--- config.mk ---
export PLATFORM = ihp-sg13g2
export DESIGN_NAME = mux_somador_pipe
export DESIGN_NICKNAME = d
export VERILOG_FILES = /design/src/rtl/mux_somador_pkg.sv /design/src/rtl/mux_somador_pipe_mux_n.sv /design/src/rtl/mux_somador_pipe.sv
export SDC_FILE = /design/constraint.sdc
export NUM_CORES = 1
export LEC_CHECK = 0
export BUFFER_PORTS_ARGS = -buffer_cell sg13g2_buf_2
export CAP_MARGIN = 20
export CORE_MARGIN = 17
export CORE_UTILIZATION = 45
export CTS_BUF_LIST = sg13g2_buf_4 sg13g2_buf_8
export DETAILED_ROUTE_END_ITERATION = 10
export GPL_ROUTABILITY_DRIVEN = 0
export PLACE_DENSITY = 0.71
export SLEW_MARGIN = 20
export SYNTH_ARGS = -nofsm -noshare
export SYNTH_HDL_FRONTEND = slang
export SYNTH_SLANG_ARGS = --single-unit
--- constraint.sdc ---
create_clock -name clk -period 1.3 [get_ports clk]
set_input_delay 0.065 -clock clk [delete_from_list [all_inputs] [get_ports clk]]
set_output_delay 0.065 -clock clk [all_outputs]
set_load 0.005 [all_outputs]
--- src/rtl/mux_somador_pkg.sv ---
// Shared types and helpers for the selectable-operand adder pipeline.
package mux_somador_pkg;

  // Operation encoding carried alongside each transaction.
  typedef enum logic [1:0] {
    SOMA  = 2'b00,
    SUB   = 2'b01,
    ACUM  = 2'b10,
    LIMPA = 2'b11
  } modo_e;

  localparam int MODO_W    = 2;
  // Widest result the saturating helper handles; callers zero-extend into it.
  localparam int SAT_MAX_W = 32;

  // Saturating unsigned add on the low w bits.
  // Bit SAT_MAX_W of the return value is the saturation flag, the low bits
  // hold the (possibly clamped) sum. Bits at and above w are always zero.
  function automatic logic [SAT_MAX_W:0] sat_add(
    input logic [SAT_MAX_W-1:0] a,
    input logic [SAT_MAX_W-1:0] b,
    input int                   w
  );
    logic [SAT_MAX_W:0] full;
    logic [SAT_MAX_W:0] one;
    logic [SAT_MAX_W:0] lim;
    full = {1'b0, a} + {1'b0, b};
    one  = {{SAT_MAX_W{1'b0}}, 1'b1};
    lim  = (one << w) - one;
    if (full > lim) begin
      sat_add = {1'b1, lim[SAT_MAX_W-1:0]};
    end else begin
      sat_add = {1'b0, full[SAT_MAX_W-1:0]};
    end
  endfunction

endpackage

--- src/rtl/mux_somador_pipe_mux_n.sv ---
// Parametrised N:1 combinational mux; out-of-range selects yield zero.
module mux_n #(
  parameter int  LARGURA    = 4,
  parameter int  N_ENTRADAS = 4,
  localparam int SEL_W      = $clog2(N_ENTRADAS)
) (
  input  logic [N_ENTRADAS*LARGURA-1:0] entradas,
  input  logic [SEL_W-1:0]              sel,
  output logic [LARGURA-1:0]            saida
);

  // Pick the matching slice; no match (select beyond the last entry) leaves zero.
  always_comb begin
    saida = '0;
    for (int i = 0; i < N_ENTRADAS; i++) begin
      if (sel == SEL_W'(i)) begin
        saida = entradas[i*LARGURA +: LARGURA];
      end
    end
  end

endmodule

--- src/rtl/mux_somador_pipe.sv ---
// Operand select + add/sub/saturating-accumulate/clear, two-stage
// valid/ready pipeline between the register-file read path and result bus.
module mux_somador_pipe
  import mux_somador_pkg::*;
#(
  parameter int  LARGURA    = 4,
  parameter int  N_ENTRADAS = 4,
  localparam int SEL_W      = $clog2(N_ENTRADAS)
) (
  input  logic                          clk,
  input  logic                          reset,
  input  logic                          entrada_valida,
  output logic                          entrada_pronta,
  input  logic [LARGURA-1:0]            entradaA,
  input  logic [N_ENTRADAS*LARGURA-1:0] entradas,
  input  logic [SEL_W-1:0]              sel_mux,
  input  logic [MODO_W-1:0]             modo,
  output logic                          saida_valida,
  input  logic                          saida_pronta,
  output logic [LARGURA:0]              resultado_final,
  output logic                          estouro
);

  localparam int RES_W = LARGURA + 1;

  logic [LARGURA-1:0] op_sel;

  logic               vld_p1_q, vld_p1_d;
  logic [LARGURA-1:0] a_p1_q, a_p1_d;
  logic [LARGURA-1:0] op_p1_q, op_p1_d;
  modo_e              modo_p1_q, modo_p1_d;

  logic               vld_p2_q, vld_p2_d;
  logic [RES_W-1:0]   res_p2_q, res_p2_d;
  logic               est_p2_q, est_p2_d;
  logic [RES_W-1:0]   acc_q, acc_d;

  logic               pronta_p1, pronta_p2;
  logic               xfer_in, xfer_12;
  logic [RES_W-1:0]   a_ext, op_ext;
  logic [SAT_MAX_W:0] sat_res;

  mux_n #(
    .LARGURA    (LARGURA),
    .N_ENTRADAS (N_ENTRADAS)
  ) u_mux (
    .entradas (entradas),
    .sel      (sel_mux),
    .saida    (op_sel)
  );

  // Handshake: a stage accepts when empty or when its successor drains.
  always_comb begin
    pronta_p2      = !vld_p2_q | saida_pronta;
    pronta_p1      = !vld_p1_q | pronta_p2;
    entrada_pronta = pronta_p1 & !reset;
    xfer_in        = entrada_valida & entrada_pronta;
    xfer_12        = vld_p1_q & pronta_p2;
  end

  // ---- stage 1: capture A, selected operand and mode ----
  always_comb begin
    vld_p1_d  = vld_p1_q;
    a_p1_d    = a_p1_q;
    op_p1_d   = op_p1_q;
    modo_p1_d = modo_p1_q;
    if (pronta_p1) begin
      vld_p1_d = entrada_valida;
    end
    if (xfer_in) begin
      a_p1_d    = entradaA;
      op_p1_d   = op_sel;
      modo_p1_d = modo_e'(modo);
    end
  end

  // ---- stage 2: arithmetic on the S1->S2 transfer, output registers ----
  always_comb begin
    a_ext    = {1'b0, a_p1_q};
    op_ext   = {1'b0, op_p1_q};
    sat_res  = sat_add(SAT_MAX_W'(acc_q), SAT_MAX_W'(op_p1_q), RES_W);
    vld_p2_d = vld_p2_q;
    res_p2_d = res_p2_q;
    est_p2_d = est_p2_q;
    acc_d    = acc_q;
    if (pronta_p2) begin
      vld_p2_d = vld_p1_q;
    end
    if (xfer_12) begin
      unique case (modo_p1_q)
        SOMA: begin
          res_p2_d = a_ext + op_ext;
          est_p2_d = 1'b0;
        end
        SUB: begin
          res_p2_d = a_ext - op_ext;
          est_p2_d = (a_p1_q < op_p1_q);
        end
        ACUM: begin
          res_p2_d = sat_res[RES_W-1:0];
          // Bits above RES_W are zero by construction; folding them in keeps
          // the flag honest should the helper ever be widened.
          est_p2_d = sat_res[SAT_MAX_W] | (|sat_res[SAT_MAX_W-1:RES_W]);
          acc_d    = sat_res[RES_W-1:0];
        end
        default: begin
          res_p2_d = '0;
          est_p2_d = 1'b0;
          acc_d    = '0;
        end
      endcase
    end
  end

  // Control, accumulator and visible outputs: cleared by reset.
  always_ff @(posedge clk) begin
    if (reset) begin
      vld_p1_q <= 1'b0;
      vld_p2_q <= 1'b0;
      res_p2_q <= '0;
      est_p2_q <= 1'b0;
      acc_q    <= '0;
    end else begin
      vld_p1_q <= vld_p1_d;
      vld_p2_q <= vld_p2_d;
      res_p2_q <= res_p2_d;
      est_p2_q <= est_p2_d;
      acc_q    <= acc_d;
    end
  end

  // Stage-1 data path: only meaningful while vld_p1_q is set, so no reset.
  always_ff @(posedge clk) begin
    a_p1_q    <= a_p1_d;
    op_p1_q   <= op_p1_d;
    modo_p1_q <= modo_p1_d;
  end

  assign saida_valida    = vld_p2_q;
  assign resultado_final = res_p2_q;
  assign estouro         = est_p2_q;

endmodule

After elaboration in Yosys (flattened, before gate mapping). Index checks and enable logic that the tools add are counted.

Add/sub/neg operators: 3. $lt $le $gt $ge: 2. Equal/unequal tests: 5. Multiplexer cells: 8. Bitwise operators: 7. Reductions and logical operators: 8.

Operator list (count): 2-to-1 mux 33 bit (1); OR reduction 27 bit (1); 2-to-1 mux 4 bit (4); one-hot mux 5 bit (3 select lines) (1); one-hot mux 5 bit (2 select lines) (1); adder 5 x 4 -> 6 bit (1); == test 2 bit (second input constant) (3); > comparator 6 x 5 -> 1 bit (second input constant) (1); adder 4 x 4 -> 5 bit (1); subtractor 4 x 4 -> 5 bit (1); == test 2 x 1 -> 1 bit (second input constant) (2); logical NOT 2 bit (2); < comparator 4 bit (1); AND 1 bit (3); logical NOT 1 bit (3); OR 1 bit (3); one-hot mux 1 bit (2 select lines) (1); AND reduction 2 bit (1); OR reduction 2 bit (1); NOT 1 bit (1).

Register bits after elaboration: 23. Bits of input ports: 28. Output and inout port bits: 8. Logic and storage cells: 41.

Longest topological paths before layout. Gate-level depths: netlist of run 1.

Depth in word-level cells: 6. Mapped depth: 7. Mapped depth without buffers: 6.

Hierarchy. Synthesis of run 1 repeated with hierarchy kept, for this count alone.

Cell total of the unflattened synthesis: 182. Area total of the unflattened synthesis: 2902.9 sq um.

By module, submodules not included: mux_somador_pipe (times used 1, cells an instance 178, area each 2750.5 sq um, sequential area each 1126.7 sq um); mux_n (times used 1, cells an instance 4, area each 152.4 sq um, sequential area each 0.0 sq um).

Worst setup path before layout of run 1. OpenSTA, ideal clock, no wires.

Kind: flip-flop to flip-flop. From: register op_p1_q[2]. To: register res_p2_q[3] (netlist: resultado_final[3]). Setup time: 0.126 ns. Data arrival time: 1.069 ns. Required time: 1.174 ns. Path slack: 0.105 ns. Stages on the path, launching flop included: 8. Path buffers: 1. Period minus slack after synthesis: 1.195 ns. Cell sequence: dfrbpq_1 buf_8 a22oi_1 a221oi_1 xnor2_1 a21oi_1 a221oi_1 a21oi_1.

Cells in the longest elaborated chain, start to end: 4. Elaborated cells on any way between the ends: 6. Classes of those cells: 3 x add/sub; 1 x order compare; 2 x mux.

RTL lines: start: declaration (line mux_somador_pipe.sv:30) `logic [LARGURA-1:0] op_p1_q, op_p1_d;`; start signal: assignment (line mux_somador_pipe.sv:135) `op_p1_q <= op_p1_d;`; adder 5 x 4 -> 6 bit (line mux_somador_pkg.sv:27) `full = {1'b0, a} + {1'b0, b};`; > comparator 6 x 5 -> 1 bit (line mux_somador_pkg.sv:30) `if (full > lim) begin`; 2-to-1 mux 33 bit (line mux_somador_pkg.sv:30); one-hot mux 5 bit (3 select lines) (*) (line mux_somador_pipe.sv:90) `unique case (modo_p1_q)`; end signal: assignment (line mux_somador_pipe.sv:126) `res_p2_q <= res_p2_d;`; end: declaration (line mux_somador_pipe.sv:34) `logic [RES_W-1:0] res_p2_q, res_p2_d;`.

Every way passes the cells marked *; elsewhere a longest branch is shown, timed or not. A chain may end at the register's enable or synchronous reset.

Worst setup path after layout of run 1.
From: register op_p1_q[1]. To: register res_p2_q[3] (netlist: resultado_final[3]).

The elaborated chain is that of the path after synthesis.

==> flow_metrics.env, run 1 <==
export IMPL_final_period_utilization=0.918
export IMPL_gr_usage_all_layers=0.0651
export IMPL_dr_first_iter_drc_count=75
export IMPL_initial_utilization=0.473
export IMPL_die_area_um2=12700
export IMPL_cts_hold_buffers=0
export IMPL_detailroute_wirelength_metal3_um=2200
export IMPL_grt_overflow=0
export IMPL_layout_cells_most_common="buf_2"
export IMPL_via_count_of_the_first_global_routing_pass=1505
export IMPL_tritoncts_clock_tree="built"
export IMPL_timing_hold_worst_start="entrada_valida"
export IMPL_clock_root_buffer="buf_4"
export IMPL_share_of_cells_above_drive_strength_1=0.224
export IMPL_criticalPathCategory="reg -> reg"
export IMPL_drc_errors=0
export IMPL_synth_top_cells_by_area="dfrbpq_1, mux2_1, a221oi_1, mux4_1, nor2_1"
export IMPL_drt_total_wl_um=5520
export IMPL_clock_transition_at_the_registers_of_the_reported_paths_ns=0.05
export IMPL_routed_wl_metal4_um=151
export IMPL_drtPass1Iterations=4
export IMPL_syn_area_um2=2800
export IMPL_crit_path_end_kind="flop"
export IMPL_fanout_violations=0
export IMPL_dieWidth_um=113
export IMPL_min_to="vld_p1_q"
export IMPL_die_height_um=113
export IMPL_synth_warnings=1
export IMPL_antenna_cells=0
export IMPL_final_cell_mix="buf_2, tiehi, dfrbpq_1, nor2_1, a21oi_1"
export IMPL_relSlewSlack=0.908
export IMPL_core_um2=5910
export IMPL_clock_period_minus_final_worst_setup_slack_ns=1.19
export IMPL_critPathRequiredTime_ns=1.37
export IMPL_transition_time_of_the_tightest_slew_check_pin_ns=0.232
export IMPL_routed_antenna_nets=0
export IMPL_power_per_cell_area_nw_per_um2=545
export IMPL_final_slew_violations=0
export IMPL_fp_row_count=20
export IMPL_ys_flop_type="dfrbpq_1"
export IMPL_final_setup_vio_count=0
export IMPL_hold_violations=0
export IMPL_setup_slack_ns=0.107
export IMPL_cts_buffers_inserted=5
export IMPL_reg2reg_to="resultado_final[3]"
export IMPL_number_of_synthesized_register_bits=23
export IMPL_totalPowerFinal_uw=1850
export IMPL_metal2Wirelength_um=3170
export IMPL_global_route_wire_length_before_repair_um=9140
export IMPL_finalInstanceArea_um2=3390
export IMPL_leakagePower_uw=0.172
export IMPL_synth_top_area_cell="dfrbpq_1"
export IMPL_max_clock_path_buffers=2
export IMPL_clkSinkCount=23
export IMPL_dpl_worst_slack_ns=0.0155
export IMPL_synth_distinct_cells=29
export IMPL_avgViaCountPerCell=5.82
export IMPL_run_status="completed"
export IMPL_vias=1432
export IMPL_io_buffer_count=35
export IMPL_dp_hpwl_um=4480
export IMPL_htree_num_levels=2
export IMPL_worst_hold_path_type="in -> reg"
export IMPL_worst_skew_pair_late_latency_ns=0.19
export IMPL_worstSetupStartpointType="flop"
export IMPL_timing_reg2reg_worst_path_depth=7
export IMPL_critical_path_reg2reg_startpoint="op_p1_q[1]"
export IMPL_post_synth_top_area_fraction=0.402
export IMPL_gate_count_post_synth=176
export IMPL_critical_path_peak_fanout=5
export IMPL_max_freq_mhz=838
export IMPL_worst_ep_arrival_time_ns=1.26
export IMPL_drv_max_cap_violation_count=0
export IMPL_design_portCount=36
export IMPL_area_delta_synth_final_pct=21.3
export IMPL_worst_clock_skew_ns=0.00248
export IMPL_placement_cell_area_um2=3280
export IMPL_setup_reg_to_reg_worst_slack_ns=0.11
export IMPL_vdd_drop_max_v=0.00515
export IMPL_synth_seq_area_share=0.402
export IMPL_n_tap_cell=0
export IMPL_fin_util=0.574
export IMPL_design_final_nets=275
export IMPL_grt_antenna_before_repair=0
export IMPL_setup_tns_final_ns=0
export IMPL_wl_per_cell_um=22.4
export IMPL_grt_start_max_net_pins=9
export IMPL_hold_depth=3
export IMPL_syn_mean_instance_area_um2=15.9
-- timing repair --
| action | in CTS | in global routing |
|---|---|---|
| setup endpoints to repair | 0 | 4 |
| resized for setup | 0 | 7 |
| setup buffers | 0 | 1 |
-- registers in the layout (all words and copies together) (netlist names) --
signal,flops
acc_q,5
estouro,1
a_p1_q,4
vld_p1_q,1
resultado_final,5
modo_p1_q,2
saida_valida,1
op_p1_q,4
-- power breakdown --
part	internal, µW	switching (µW)
clock network	144	156
registers	1050	56.5
logic	213	232
total	1410	445
-- cell families (layout without fill, tap and decap cells) --
| group | Yosys count | count (layout) | synth area share |
|---|---|---|---|
| other cells | 1 | 23 | 0.00259 |
| compound gates | 42 | 42 | 0.162 |
| buf+inv | 21 | 69 | 0.0648 |
| mux | 14 | 14 | 0.120 |
| simple gates | 65 | 65 | 0.196 |
| xor+xnor | 10 | 10 | 0.0518 |
| flops | 23 | 23 | 0.402 |
-- per-stage QoR --
stage,instances,hold slack (ns)
floorplan,198,0.124
global route,246,0.0327
global placement,239,0.236
finish,246,0.0379
CTS,245,0.0311
detailed placement,239,0.238
-- cells in the mapped netlist, types with 2 or more instances --
library cell and count:
a21oi_1 15, a221oi_1 11, a22oi_1 4, buf_1 6, buf_8 3, dfrbpq_1 23
inv_1 11, mux2_1 9, mux4_1 4, nand2_1 12, nand2b_1 4, nand3_1 2
nor2_1 20, nor2b_1 6, nor3_1 10, nor4_1 2, o21ai_1 11, or2_1 3
or3_1 2, xnor2_1 9
-- worst max path at each step --
stage	cells after the start	end	slack, ns	from
finish	7	resultado_final[3]	0.11	op_p1_q[1]
CTS	7	resultado_final[4]	0.002	op_p1_q[1]
global placement	7	resultado_final[4]	0.04	op_p1_q[1]
floorplan	7	resultado_final[3]	0.11	op_p1_q[2]
global route	7	resultado_final[3]	-0.001	op_p1_q[1]
detailed placement	7	resultado_final[4]	0.02	op_p1_q[1]
-- layout make-up --
type / count / area [µm²]
clock inverters: 1 / 5.44
fillers: 333 / 2520
clock buffers: 5 / 72.6
repair buffers: 51 / 448
multi-input cells: 131 / 1500
tie cells: 23 / 167
flip-flops and latches: 23 / 1130
inverters: 12 / 67.1
-- critical path, cell delays in order (launching register included) --
cell,delay [ns]
dfrbpq_1,0.22
nor2_1,0.06
a221oi_1,0.15
buf_2,0.14
xnor2_1,0.10
a21oi_1,0.12
a221oi_1,0.18
a21oi_1,0.09
-- routing by layer --
metal   vias to the layer above  global-route usage  share of wire
Metal2                      630               0.181           0.57
Metal4                        2                   0          0.027
Metal5                        -                   0              0
Metal1                      762                   -              -
Metal3                       38              0.0906           0.40
Power figures use the tool's default switching activity.
==> run 2, diff against run 1 <==
--- a/config.mk
+++ b/config.mk
@@ -12,8 +12,9 @@
 export CTS_BUF_LIST = sg13g2_buf_4 sg13g2_buf_8
 export DETAILED_ROUTE_END_ITERATION = 10
 export GPL_ROUTABILITY_DRIVEN = 0
-export PLACE_DENSITY = 0.71
+export PLACE_DENSITY = 0.7
 export SLEW_MARGIN = 20
 export SYNTH_ARGS = -nofsm -noshare
 export SYNTH_HDL_FRONTEND = slang
+export SYNTH_HIERARCHICAL = 1
 export SYNTH_SLANG_ARGS = --single-unit
==> run 2 against run 1 <==
Clock power about the same. Total power decreased by 0.61%. Critical endpoint is now resultado_final[4]. Critical path type unchanged. Final cell count increased by 0.81%. Via count decreased by 2.7%. Hold slack improved by 0.0026 ns. Sequential power about the same. Largest cell class unchanged. Core utilization decreased by 1.2 points. Register-to-register slack improved by 0.02 ns. Count of clock-buffer cells in the layout unchanged. Maximum frequency increased by 1.4%. Synthesized cell count increased by 3.4%.
==> flow_metrics.env, run 2 <==
export IMPL_synth_warnings=4
export IMPL_avgViaCountPerCell=5.62
export IMPL_syn_mean_instance_area_um2=16.0
export IMPL_crit_path_end_kind="flop"
export IMPL_relSlewSlack=0.912
export IMPL_final_cell_mix="buf_2, tiehi, dfrbpq_1, nor2_1, a21oi_1"
export IMPL_fp_row_count=20
export IMPL_die_area_um2=13100
export IMPL_run_status="completed"
export IMPL_totalPowerFinal_uw=1840
export IMPL_dieWidth_um=114
export IMPL_cts_repair_timing_setup_buffer_count=0
export IMPL_worst_skew_pair_late_latency_ns=0.19
export IMPL_drv_max_cap_violation_count=0
export IMPL_cts_buffers_inserted=5
export IMPL_final_period_utilization=0.905
export IMPL_power_per_cell_area_nw_per_um2=544
export IMPL_routed_antenna_nets=0
export IMPL_synth_top_area_cell="dfrbpq_1"
export IMPL_antenna_cells=0
export IMPL_post_synth_top_area_fraction=0.388
export IMPL_place_inst=242
export IMPL_setup_slack_ns=0.123
export IMPL_n_tap_cell=0
export IMPL_htree_num_levels=2
export IMPL_worst_clock_skew_ns=0.00652
export IMPL_dp_hpwl_um=4270
export IMPL_grt_setup_unrepaired="false"
export IMPL_stdcell_count=248
export IMPL_final_setup_vio_count=0
export IMPL_die_height_um=114
export IMPL_criticalPathCategory="reg -> reg"
export IMPL_share_of_cells_above_drive_strength_1=0.190
export IMPL_syn_area_um2=2900
export IMPL_worst_path_max_delay_cell="dfrbpq_1"
export IMPL_critPathRequiredTime_ns=1.37
export IMPL_gate_count_post_synth=182
export IMPL_vias=1393
export IMPL_area_delta_synth_final_pct=16.6
export IMPL_critical_path_peak_fanout=7
export IMPL_synth_top_cells_by_count="dfrbpq_1, nor2_1, a21oi_1, nand2_1, o21ai_1"
export IMPL_number_of_synthesized_register_bits=23
export IMPL_worst_hold_path_type="in -> reg"
export IMPL_worstSetupStartpointType="flop"
export IMPL_wl_per_cell_um=21.0
export IMPL_synth_seq_area_share=0.388
export IMPL_hold_violations=0
export IMPL_drt_total_wl_um=5210
export IMPL_ys_flop_type="dfrbpq_1"
export IMPL_synth_top_cells_by_area="dfrbpq_1, a21oi_1, mux2_1, mux4_1, nor2_1"
export IMPL_clock_transition_at_the_registers_of_the_reported_paths_ns=0.04
export IMPL_synth_distinct_cells=33
export IMPL_grt_start_max_net_pins=9
export IMPL_post_synth_top_count_cell="dfrbpq_1"
export IMPL_cpPeakStageDelay_ns=0.24
export IMPL_global_route_wire_length_before_repair_um=8520
export IMPL_dr_first_iter_drc_count=108
export IMPL_tritoncts_clock_tree="built"
export IMPL_io_buffer_count=35
export IMPL_leakagePower_uw=0.179
export IMPL_worst_ep_arrival_time_ns=1.24
export IMPL_core_um2=6020
export IMPL_setup_tns_final_ns=0
export IMPL_design_portCount=36
export IMPL_fillerInstances=340
export IMPL_initial_utilization=0.482
export IMPL_clock_period_minus_final_worst_setup_slack_ns=1.18
export IMPL_critical_path_cell_chain="nand2b_2 -> a221oi_1 -> nor4_1 -> or3_1 -> nor2b_1 -> a21oi_1"
export IMPL_drtPass1Iterations=4
export IMPL_design_final_nets=277
export IMPL_clkSinkCount=23
export IMPL_fanout_violations=0
export IMPL_final_slew_violations=0
export IMPL_vdd_drop_max_v=0.00517
export IMPL_grt_overflow=0
export IMPL_max_clock_path_buffers=2
export IMPL_gr_usage_all_layers=0.0591
export IMPL_layout_cells_most_common="buf_2"
export IMPL_transition_time_of_the_tightest_slew_check_pin_ns=0.220
export IMPL_max_freq_mhz=850
export IMPL_clock_root_buffer="buf_4"
export IMPL_drc_errors=0
export IMPL_dpl_worst_slack_ns=0.109
export IMPL_via_count_of_the_first_global_routing_pass=1386
export IMPL_grt_antenna_before_repair=0
==> run 2: final timing paths <==
check,cells past startpoint,slack [ns],from,endpoint
setup / recovery,6,0.12,a_p1_q[0],resultado_final[4]
hold / removal,3,0.04,entrada_valida,vld_p1_q
hold reg to reg,1,0.33,modo_p1_q[0],modo_p1_q[0]
setup reg to reg,6,0.12,a_p1_q[0],resultado_final[4]
==> run 2: through the flow <==
step,util,area [µm²],hold WS [ns]
floorplan,-,3060,0.160
global placement,0.549,3310,0.239
detailed placement,0.549,3310,0.241
CTS,0.562,3380,0.0366
global route,0.562,3390,0.0368
finish,0.562,3390,0.0405
==> run 2: per-layer routing <==
metal / routed length, µm / part of all wire / vias to the layer above / global-route usage
Metal1: - / - / 774 / -
Metal2: 3080 / 0.59 / 579 / 0.162
Metal3: 1950 / 0.37 / 40 / 0.0842
Metal4: 180 / 0.035 / 0 / 0
Metal5: 0 / 0 / - / 0
==> run 2: repair_timing <==
item                       in CTS  in global routing
gates resized for setup         0                  1
setup endpoints to repair       0                  2
hold buffers                    0                  0
==> run 2: cell type report <==
| class | count | area [µm²] | share of cell area |
|---|---|---|---|
| multi-input combinational | 141 | 1560 | 0.460 |
| tie | 23 | 167 | 0.0493 |
| sequential | 23 | 1130 | 0.333 |
| clock buffer | 5 | 72.6 | 0.0214 |
| timing repair buffer | 49 | 421 | 0.124 |
| clock inverter | 1 | 5.44 | 0.00161 |
| inverter | 6 | 32.7 | 0.00965 |
==> run 2: power by group <==
group / switching, µW / total [µW] / internal (µW)
clock network: 155 / 300 / 144
registers: 63.6 / 1110 / 1050
logic: 212 / 427 / 214
==> run 2: cell families after synthesis <==
| logic type | synth area share |
|---|---|
| muxes | 0.116 |
| other | 0.00250 |
| DFF | 0.388 |
| AOI/OAI and AO/OA | 0.147 |
| and+or+nand+nor | 0.224 |
| xor gates and xnor gates | 0.0500 |
| buffers and inverters | 0.0725 |
==> run 2: critical path: cells and delay by family (launching register included) <==
family	cells	cell delay (ns)
flip-flops	1	0.24
AO/OA/AOI/OAI	2	0.30
AND/OR/NAND/NOR	4	0.52
==> run 3, diff against run 2 <==
--- a/config.mk
+++ b/config.mk
@@ -12,7 +12,7 @@
 export CTS_BUF_LIST = sg13g2_buf_4 sg13g2_buf_8
 export DETAILED_ROUTE_END_ITERATION = 10
 export GPL_ROUTABILITY_DRIVEN = 0
-export PLACE_DENSITY = 0.7
+export PLACE_DENSITY = 0.68
 export SLEW_MARGIN = 20
 export SYNTH_ARGS = -nofsm -noshare
 export SYNTH_HDL_FRONTEND = slang
==> constraint.sdc (replaced) <==
create_clock -name clk -period 1.2 [get_ports clk]
set_input_delay 0.06 -clock clk [delete_from_list [all_inputs] [get_ports clk]]
set_output_delay 0.06 -clock clk [all_outputs]
set_load 0.005 [all_outputs]
==> run 3 against run 2 <==
Core utilization grew 1.6 points. Critical endpoint is now acc_q[4]. Critical path type unchanged. Total power rose by 10%. Global-route usage increased by 0.089 points. Maximum frequency up 5.5%. Final cell count increased by 3.6%. Hold slack got worse by 0.0030 ns. Via count increased by 0.86%.
==> flow_metrics.env, run 3 (same netlist as run 2, synthesis figures left out) <==
export IMPL_wl_per_cell_um=20.6
export IMPL_fanout_violations=0
export IMPL_die_area_um2=13100
export IMPL_global_route_wire_length_before_repair_um=8720
export IMPL_dr_first_iter_drc_count=85
export IMPL_fp_row_count=20
export IMPL_worst_path_dominant_cell_family="compound AO/OA/AOI/OAI gates"
export IMPL_drc_errors=0
export IMPL_power_per_cell_area_nw_per_um2=583
export IMPL_design_portCount=36
export IMPL_grt_setup_unrepaired="true"
export IMPL_routed_antenna_nets=0
export IMPL_transition_time_of_the_tightest_slew_check_pin_ns=0.202
export IMPL_worstSetupStartpoint="op_p1_q[1]"
export IMPL_worst_path_max_delay_cell="dfrbpq_2"
export IMPL_htree_num_levels=2
export IMPL_clock_period_minus_final_worst_setup_slack_ns=1.11
export IMPL_antenna_cells=0
export IMPL_layout_cells_most_common="buf_2"
export IMPL_crit_buf_inv=0
export IMPL_design_final_nets=286
export IMPL_grt_start_max_net_pins=9
export IMPL_dieWidth_um=114
export IMPL_die_height_um=114
export IMPL_setup_slack_ns=0.0851
export IMPL_dpl_worst_slack_ns=0.0309
export IMPL_worst_clock_skew_ns=0.00501
export IMPL_io_buffer_count=35
export IMPL_grt_antenna_before_repair=0
export IMPL_drtPass1Iterations=4
export IMPL_worstSetupStartpointType="flop"
export IMPL_critPathRequiredTime_ns=1.26
export IMPL_critical_path_cell_chain="a22oi_1 -> or2_2 -> a21o_1 -> o21ai_1 -> o21ai_1 -> o21ai_1"
export IMPL_drv_max_cap_violation_count=0
export IMPL_worst_skew_pair_late_latency_ns=0.19
export IMPL_worst_hold_path_type="in -> reg"
export IMPL_timing_hold_worst_start="entrada_valida"
export IMPL_stdcell_count=257
export IMPL_fin_util=0.578
export IMPL_final_period_utilization=0.929
export IMPL_drt_total_wl_um=5300
export IMPL_placement_cell_area_um2=3330
export IMPL_cpPeakStageDelay_ns=0.21
export IMPL_finalInstanceArea_um2=3480
export IMPL_vias=1405
export IMPL_critical_path_peak_fanout=5
export IMPL_max_freq_mhz=897
export IMPL_leakagePower_uw=0.171
export IMPL_tritoncts_clock_tree="built"
export IMPL_criticalPathCategory="reg -> reg"
export IMPL_avgViaCountPerCell=5.47
export IMPL_clock_transition_at_the_registers_of_the_reported_paths_ns=0.05
export IMPL_final_cell_mix="buf_2, tiehi, nor2_1, buf_1, a21oi_1"
export IMPL_critical_path_reg2reg_startpoint="op_p1_q[1]"
export IMPL_cts_buffers_inserted=5
export IMPL_hold_violations=0
export IMPL_final_slew_violations=0
export IMPL_max_clock_path_buffers=2
export IMPL_run_status="completed"
export IMPL_area_delta_synth_final_pct=20.0
export IMPL_crit_path_end_kind="flop"
export IMPL_gr_usage_all_layers=0.0600
export IMPL_clkSinkCount=23
export IMPL_share_of_cells_above_drive_strength_1=0.226
export IMPL_worst_ep_arrival_time_ns=1.18
export IMPL_vdd_drop_max_v=0.00815
export IMPL_core_um2=6020
export IMPL_place_inst=245
export IMPL_via_count_of_the_first_global_routing_pass=1426
export IMPL_relSlewSlack=0.919
export IMPL_n_tap_cell=0
export IMPL_critPathMostFrequentCell="o21ai_1"
export IMPL_initial_utilization=0.482
export IMPL_grt_overflow=0
export IMPL_dp_hpwl_um=4290
export IMPL_clock_root_buffer="buf_4"
export IMPL_hold_slack_ns=0.0375
export IMPL_final_setup_vio_count=0
## run 3: cell types whose count changed in the layout (fill, tap and decap cells not counted), sizes merged
cell  delta
buf      +9
## run 3: area by class of cell
class / instances / area (µm²)
Clock buffer: 5 / 72.6
Fill cell: 352 / 2540
Sequential cell: 23 / 1140
Multi-Input combinational cell: 141 / 1580
Timing Repair Buffer: 58 / 492
Inverter: 6 / 32.7
Tie cell: 23 / 167
Clock inverter: 1 / 5.44
## run 3: worst register-to-register path: cells and delay by family, from the launching register on
family	cells	stage delay [ns]
compound gates	5	0.60
flops	1	0.21
simple gates	1	0.18
## run 3: through the flow
stage	setup TNS [ns]	power, µW
4_1_cts	0	2020
2_1_floorplan	0	1600
3_5_place_dp	0	1690
6_report	0	2030
5_1_grt	-0.00825	2150
3_3_place_gp	0	1680
## run 3: layer usage
metal	global-route usage	routed length, µm	up-vias
Metal1	-	-	790
Metal2	0.163	3070	584
Metal3	0.0862	2060	31
Metal4	0	176	0
Metal5	0	0	-
## run 3: worst paths after layout
path                        end  slack (ns)  cells past startpoint
min                    vld_p1_q        0.04                      3
min reg2reg  resultado_final[0]        0.34                      2
max                    acc_q[4]        0.09                      6
max reg2reg            acc_q[4]        0.09                      6
## run 3: what timing repair did
item / CTS / global route
gates resized for setup: 0 / 9
setup buffers: 0 / 6
hold buffers: 0 / 0
endpoints found under the setup margin: 0 / 6
## run 3: power breakdown
part,switching [µW],internal (µW)
Combinational,244,253
Clock,164,156
Sequential,70.2,1140
Total,478,1550
